**config.mk**
```make
export PLATFORM = ihp-sg13g2
export DESIGN_NAME = vga_timing_gen
export DESIGN_NICKNAME = d
export VERILOG_FILES = /design/src/rtl/vga_timing_gen.sv
export SDC_FILE = /design/constraint.sdc
export NUM_CORES = 1
export LEC_CHECK = 0
export ABC_AREA = 1
export BUFFER_PORTS_ARGS = -buffer_cell sg13g2_buf_2
export CAP_MARGIN = 25
export CELL_PAD_IN_SITES_DETAIL_PLACEMENT = 1
export CELL_PAD_IN_SITES_GLOBAL_PLACEMENT = 1
export CORE_MARGIN = 24
export CORE_UTILIZATION = 39
export DETAILED_ROUTE_END_ITERATION = 8
export MAX_ROUTING_LAYER = Metal4
export PLACE_DENSITY = 0.87
export SLEW_MARGIN = 30
export SYNTH_ARGS = -nofsm -noshare
export SYNTH_HDL_FRONTEND = slang
export SYNTH_SLANG_ARGS = --single-unit
```
**constraint.sdc**
```tcl
create_clock -name clk -period 1.2 [get_ports clk]
set_clock_uncertainty 0.2 [all_clocks]
set_input_delay 0.24 -clock clk [delete_from_list [all_inputs] [get_ports clk]]
set_output_delay 0.24 -clock clk [all_outputs]
set_load 0.01 [all_outputs]
```
**src/rtl/vga_timing_gen.sv**
```systemverilog
// ---------------------------------------------------------------------------
// vga_timing_gen
//   VGA raster timing generator. The system clock is divided by two to give
//   the pixel rate; x/y counters sweep the full raster, and two phase FSMs
//   (horizontal and vertical) track sync / back porch / active / front porch.
//   The sync and blank outputs are decoded from FSM state registers that
//   change on the same edge as the counters, so all outputs line up with x/y.
//
// Ports
//   clk         in   system clock (50 MHz nominal), only clock in the block
//   rst_n       in   asynchronous active-low reset
//   x           out  horizontal counter, 0..H_TOTAL-1
//   y           out  vertical counter, 0..V_TOTAL-1
//   hsync       out  horizontal sync, active-low
//   vsync       out  vertical sync, active-low
//   vga_clk     out  pixel clock to the DAC (clk / 2)
//   blank_n     out  high only inside the visible window
//   sync_n      out  composite sync, unused, constant 0
//   pix_tick    out  one-clk pulse on each pixel advance
//   frame_start out  one-clk pulse in the cycle the counters show (0,0)
// ---------------------------------------------------------------------------
module vga_timing_gen #(
  parameter int H_SYNC   = 96,
  parameter int H_BP     = 48,
  parameter int H_ACTIVE = 640,
  parameter int H_FP     = 16,
  parameter int V_SYNC   = 2,
  parameter int V_BP     = 33,
  parameter int V_ACTIVE = 480,
  parameter int V_FP     = 10
) (
  input  logic       clk,
  input  logic       rst_n,
  output logic [9:0] x,
  output logic [9:0] y,
  output logic       hsync,
  output logic       vsync,
  output logic       vga_clk,
  output logic       blank_n,
  output logic       sync_n,
  output logic       pix_tick,
  output logic       frame_start
);

  localparam int H_TOTAL = H_SYNC + H_BP + H_ACTIVE + H_FP;
  localparam int V_TOTAL = V_SYNC + V_BP + V_ACTIVE + V_FP;

  // Last counter value of each phase; a phase FSM leaves its state on the
  // tick edge that moves the counter past this value.
  localparam logic [9:0] H_SYNC_LAST = 10'(H_SYNC - 1);
  localparam logic [9:0] H_BACK_LAST = 10'(H_SYNC + H_BP - 1);
  localparam logic [9:0] H_ACT_LAST  = 10'(H_SYNC + H_BP + H_ACTIVE - 1);
  localparam logic [9:0] H_LAST      = 10'(H_TOTAL - 1);
  localparam logic [9:0] V_SYNC_LAST = 10'(V_SYNC - 1);
  localparam logic [9:0] V_BACK_LAST = 10'(V_SYNC + V_BP - 1);
  localparam logic [9:0] V_ACT_LAST  = 10'(V_SYNC + V_BP + V_ACTIVE - 1);
  localparam logic [9:0] V_LAST      = 10'(V_TOTAL - 1);

  typedef enum logic [1:0] {HSYNC, HBACK, HACT, HFRONT} h_state_e;
  typedef enum logic [1:0] {VSYNC, VBACK, VACT, VFRONT} v_state_e;

  logic       tog_q, tog_d;
  logic [9:0] x_q, x_d;
  logic [9:0] y_q, y_d;
  logic       frame_start_q, frame_start_d;
  h_state_e   h_state_q, h_state_d;
  v_state_e   v_state_q, v_state_d;

  logic x_end, y_end, line_adv;

  assign pix_tick = tog_q;
  assign x_end    = (x_q == H_LAST);
  assign y_end    = (y_q == V_LAST);
  // The vertical side moves only on the tick that ends a line.
  assign line_adv = pix_tick && x_end;

  // Counters: compare against the last value before incrementing so the
  // count never passes through H_TOTAL / V_TOTAL.
  always_comb begin
    // NOTE: every always_comb output gets a default first; a path that left
    // one unassigned would infer a latch.
    tog_d         = ~tog_q;
    x_d           = x_q;
    y_d           = y_q;
    frame_start_d = line_adv && y_end;
    if (pix_tick) begin
      x_d = x_end ? 10'd0 : x_q + 10'd1;
    end
    if (line_adv) begin
      y_d = y_end ? 10'd0 : y_q + 10'd1;
    end
  end

  // Horizontal phase FSM: transitions on the tick whose x is the last value
  // of the current phase, i.e. the same edge on which x enters the next one.
  always_comb begin
    h_state_d = h_state_q;
    if (pix_tick) begin
      unique case (h_state_q)
        HSYNC:  if (x_q == H_SYNC_LAST) h_state_d = HBACK;
        HBACK:  if (x_q == H_BACK_LAST) h_state_d = HACT;
        HACT:   if (x_q == H_ACT_LAST)  h_state_d = HFRONT;
        HFRONT: if (x_end)              h_state_d = HSYNC;
        default:                        h_state_d = HSYNC;
      endcase
    end
  end

  // Vertical phase FSM, same structure, stepped once per line.
  always_comb begin
    v_state_d = v_state_q;
    if (line_adv) begin
      unique case (v_state_q)
        VSYNC:  if (y_q == V_SYNC_LAST) v_state_d = VBACK;
        VBACK:  if (y_q == V_BACK_LAST) v_state_d = VACT;
        VACT:   if (y_q == V_ACT_LAST)  v_state_d = VFRONT;
        VFRONT: if (y_end)              v_state_d = VSYNC;
        default:                        v_state_d = VSYNC;
      endcase
    end
  end

  // NOTE: sequential state uses non-blocking assignments so every flop
  // samples the pre-edge values regardless of statement order.
  always_ff @(posedge clk or negedge rst_n) begin
    if (!rst_n) begin
      tog_q         <= 1'b0;
      x_q           <= 10'd0;
      y_q           <= 10'd0;
      frame_start_q <= 1'b0;
      h_state_q     <= HSYNC;
      v_state_q     <= VSYNC;
    end else begin
      tog_q         <= tog_d;
      x_q           <= x_d;
      y_q           <= y_d;
      frame_start_q <= frame_start_d;
      h_state_q     <= h_state_d;
      v_state_q     <= v_state_d;
    end
  end

  assign x           = x_q;
  assign y           = y_q;
  assign vga_clk     = tog_q;
  assign hsync       = (h_state_q != HSYNC);
  assign vsync       = (v_state_q != VSYNC);
  assign blank_n     = (h_state_q == HACT) && (v_state_q == VACT);
  assign sync_n      = 1'b0;
  assign frame_start = frame_start_q;

endmodule
```
# Yosys cells after proc, flatten, opt, wreduce, memory -nomap -nowiden
# Index checks and enable logic that the tools add are counted.
[word_totals] elab_cells=52 mem_bits_rw=0 out_inout_bits=27 ff_bits=26 rom_bits=0 n_memories=0 latchBits=0
[op_classes] bitwise=1 shift=0 add_sub_neg=2 n_mux=12 order_cmp=0 div=0 reduce_logical=9 eq_ne=22 n_mul=0
[op_table] operator="10-bit == test, second input constant" n=4
[op_table] operator="10-bit by 1-bit adder with 10-bit output, second input constant" n=2
[op_table] operator="10-bit two-way mux" n=2
[op_table] operator="2-bit two-way mux" n=8
[op_table] operator="2-bit != test, second input constant" n=8
[op_table] operator="2-bit one-hot mux with 4 select lines" n=2
[op_table] operator="10-bit by 1-bit == test with 1-bit output, second input constant" n=1
[op_table] operator="10-bit by 6-bit == test with 1-bit output, second input constant" n=1
[op_table] operator="10-bit by 7-bit == test with 1-bit output, second input constant" n=1
[op_table] operator="10-bit by 8-bit == test with 1-bit output, second input constant" n=1
[op_table] operator="5-bit AND reduction" n=2
[op_table] operator="2-bit == test, second input constant" n=4
[op_table] operator="2-bit by 1-bit == test with 1-bit output, second input constant" n=2
[op_table] operator="2-bit zero test" n=2
[op_table] operator="2-bit nonzero test" n=2
[op_table] operator="1-bit logical AND" n=3
[op_table] operator="1-bit inverter" n=1

# Longest topological paths before layout
[logic_depth] ltp_word=3 depth_mapped=10 depth_no_buf=10

# Worst setup path after synthesis
# Ideal clock, no wire load.
[synth_path] kind="register to register" startpoint="register tog_q (netlist: pix_tick)" endpoint="register x_q[8] (netlist: x[8])" path_slack_ns=-0.048 path_stages_with_launch=8 arrival_ns=0.928 setup_time_ns=0.119 path_buffers=0 required_time_ns=0.881 path_cell_list="dfrbpq_1 nand3_1 nor2b_2 nand3_1 nor3_2 nand3_1 nand2_1 nor2_1"
[synth_lines] item="start, declared" line_no="62" text="logic tog_q, tog_d;"
[synth_lines] item="start signal, assigned" line_no="134" text="tog_q <= tog_d;"
[synth_lines] item="end signal, assigned" line_no="128" text="x_q <= 10'd0;"
[synth_lines] item="end signal, assigned" line_no="135" text="x_q <= x_d;"
[synth_lines] item="end, declared" line_no="63" text="logic [9:0] x_q, x_d;"

# Worst setup path after layout
[layout_path] startpoint="register tog_q (netlist: pix_tick)" endpoint="register y_q[3] (netlist: y[3])"
[layout_between] elab_chain_len=1
[layout_rtl] item="1-bit logical AND" line_no="75" text="assign line_adv = pix_tick && x_end;"
[layout_rtl] item="end signal, assigned" line_no="136" text="y_q <= y_d;"
[layout_rtl] item="end, declared" line_no="64" text="logic [9:0] y_q, y_d;"
# No other way between the ends.
# A chain may end at the register's enable or synchronous reset.

==> metrics.md <==
| Metric | Value |
|---|---|
| Outcome | `finished, violations left` |
| Failing checks | `negative setup slack` |
| Synth Warn # | `1` |
| Worst path required time | `1.08 ns` |
| Htree depth | `2` |
| Clock buffer depth | `2` |
| Post-Syn Nets | `182` |
| Hold Crit Class | `in -> async` |
| FMAX | `770 MHz` |
| Netlist cell types | `25` |
| Clk Tree Root Cell | `buf_4` |
| Skew-Pair Late Insertion Delay | `0.20 ns` |
| Synth Instances | `180` |
| Die Span Y | `129 µm` |
| Pins over their fanout limit | `0` |
| Post-DRT Antenna Nets | `0` |
| Row count | `20` |
| Ant diodes | `0` |
| Post-synth top flop | `dfrbpq_1` |
| Post-Layout Cell Count | `295` |
| Die width | `129 µm` |
| Crit-path max FO | `6` |
| DP HPWL | `4690 µm` |
| # setup viols final | `17` |
| Worst Path Arrival | `1.18 ns` |
| # hold bufs at CTS | `0` |
| Total gr overflow | `0` |
| I/O Buffers | `27` |
| Fin crit period | `1.30 ns` |
| Routed len/inst | `22.2 µm` |
| Int Power | `1330 µW` |
| Sink Count | `26` |
| Syn_area_per_cell | `14.4 µm²` |
| Critical R2R Capture | `y[3]$_DFFE_PN0P_` |
| GP Congestion | `0.569` |
| DRT iter0 DRCs | `64` |
| Initial antenna violation count | `0` |
| Tap Count | `0` |
| Remaining DRCs | `0` |
| Vias in the first global route | `1481` |
| Power per cell area | `409 mW/mm²` |
| Yosys top cell area share | `0.492` |
| Placement Setup Slack | `-0.0966 ns` |
| Switching share of power | `0.135` |
| Multi-input gate area | `0.00129 mm²` |
| Syn Std Cell Area | `0.00259 mm²` |
| First-pass DRT Iterations | `4` |
| Crit share post-route | `1.08` |
| Cells after DPL | `253` |
| Top post-synthesis cells by area | `dfrbpq_1 (49%), nand2_1 (7.9%), nor2_1 (5.9%), nand3_1 (5.6%), inv_1 (4.8%)` |
| Top cells by count, synth | `nand2_1 (28), dfrbpq_1 (26), inv_1 (23)` |
| Synth Register Bits | `26` |
| Die ar. | `0.0168 mm²` |
| Slew Viols, Final | `0` |
| Worst setup margin | `-0.0981 ns` |
| Final Hold Vio Count | `0` |
| Fillers | `457` |
| Leading area contributor after synthesis | `dfrbpq_1` |
| Startpoint types | `register` |
| TritonCTS clock tree | `done` |
| Combinational power share | `0.010` |
| Final WL | `6550 µm` |
| Sw Pwr | `208 µW` |
| Reg2reg setup slack | `-0.1 ns` |
| Slew HR | `0.929` |
| GRT Total Usage | `0.0704` |
| Largest net degree at the start of global routing | `9` |
| Post-synthesis sequential area ratio | `0.492` |
| Crit path from | `pix_tick$_DFF_PN0_` |
| Nets | `296` |
| Flop pwr share | `0.753` |
| Initial core utilization | `0.422` |
| Worst setup path endpoint | `y[3]$_DFFE_PN0P_` |
| Core footprint | `0.00613 mm²` |
| Top-level I/O count | `29` |
| RSZ-0062 raised after global routing | `true` |
| Worst Max-Slew Pin Slew | `0.178 ns` |
| Layout area overhead | `45.2%` |
| Clock power frac | `0.237` |
| VDD IR max | `3.53 mV` |
| Vias | `1530` |
| Endpoint type of the worst setup path | `register` |
| Pleak | `0.133 µW` |
| Max-capacitance violation count | `0` |
| Clock buffer count from CTS | `5` |
| Register cell area after layout | `0.00130 mm²` |
| FF-to-FF Start | `pix_tick$_DFF_PN0_` |
| Global-route wire length before repair | `9340 µm` |
| Worst-path clk slew | `0.05 ns` |
| Top-count cell post-synth | `nand2_1` |
| Vias per inst | `5.19` |
| Worst Setup Path Type | `reg -> reg` |
| Worst reg-to-reg path cell count | `9` |
| Share of cells above drive strength 1 | `0.369` |
## cells by family after synthesis
group,after synthesis,share of synthesized area
simple gates,100,0.330
buf+inv,27,0.0624
flops,26,0.492
compound gates,17,0.0617
xor+xnor,9,0.0505
other cells,1,0.00281
## metrics by stage
| stage | setup TNS, ns | area, µm² | power [µW] | util | hold slack [ns] |
|---|---|---|---|---|---|
| floorplan | -0.0124 | 2610 | 1170 | - | 0.0856 |
| global placement | -0.0672 | 3170 | 1190 | 0.517 | 0.113 |
| detailed placement | -0.479 | 3170 | 1190 | 0.517 | 0.120 |
| CTS | -0.103 | 3400 | 1540 | 0.554 | 0.0532 |
| global route | -2.69 | 3760 | 1570 | 0.612 | 0.0460 |
| finish | -0.864 | 3760 | 1540 | 0.612 | 0.0591 |
## power groups by stage
stage / Combinational (µW) / Sequential [µW] / Clock, µW
6_report: 15.6 / 1160 / 364
3_5_place_dp: 15.4 / 1170 / 0
3_3_place_gp: 15.0 / 1170 / 0
2_1_floorplan: 1.25 / 1170 / 0
4_1_cts: 15.6 / 1160 / 367
5_1_grt: 17.4 / 1160 / 401
## layer usage
layer | routed length (µm) | vias up | global-route usage
Metal1 | - | 823 | -
Metal2 | 3930 | 682 | 0.139
Metal3 | 2510 | 25 | 0.0715
Metal4 | 107 | 0 | 0
Metal5 | 0 | - | -
## how the worst min path moves through the flow
stage	from	endpoint	slack (ns)	cells after the start
final	rst_n	x[9]$_DFFE_PN0P_	0.06	1
after global routing	rst_n	x[9]$_DFFE_PN0P_	0.05	1
after CTS	rst_n	x[8]$_DFFE_PN0P_	0.05	1
after detailed placement	v_state_q[1]$_DFFE_PN0P_	v_state_q[1]$_DFFE_PN0P_	0.12	2
after global placement	v_state_q[1]$_DFFE_PN0P_	v_state_q[1]$_DFFE_PN0P_	0.11	2
after floorplan	v_state_q[0]$_DFFE_PN0P_	v_state_q[0]$_DFFE_PN0P_	0.09	2
## registers in the layout (all words and copies together) (netlist names)
register and cells:
v_state_q 2, pix_tick 1, y 10, h_state_q 2, x 10, frame_start 1
## cell usage in the layout, fill, tap and decap left out
cell type  count
nor2b_1        7
and2_1         1
dfrbpq_1      11
nand2_1       19
nor4_2         2
tielo          1
nor3_2         7
nand3_1       16
xnor2_1        7
a21oi_1       10
nor2b_2        4
inv_1         19
nand3b_1       1
buf_8          2
buf_2         40
inv_2          5
nand2_2       10
o21ai_1        5
nand4_1        2
nor2_1        11
xor2_1         2
nor2_2        13
dfrbpq_2      15
inv_4          2
a21oi_2        2
buf_4          7
buf_1         67
nor3_1         2
nand2b_1       5
## critical path: stages (launching register included)
cell	delay (ns)
dfrbpq_2	0.20
buf_1	0.10
inv_1	0.11
nor3_2	0.14
buf_2	0.11
inv_4	0.05
buf_1	0.08
nor2_2	0.07
o21ai_1	0.07
nor2b_1	0.05
## area by class of cell
type                            instances  share of cell area
Inverter                               24              0.0401
Multi-Input combinational cell        126               0.343
Clock inverter                          2             0.00290
Clock buffer                            6              0.0213
Timing Repair Buffer                  110               0.244
Tie cell                                1             0.00193
Sequential cell                        26               0.346
## timing repair
action,CTS,global route
resized for setup,25,39
pin swaps,9,13
endpoints found under the setup margin,14,24
setup buffers,5,29
endpoints found under the hold margin,0,0
Note: power is estimated with default switching activity, not from simulation.
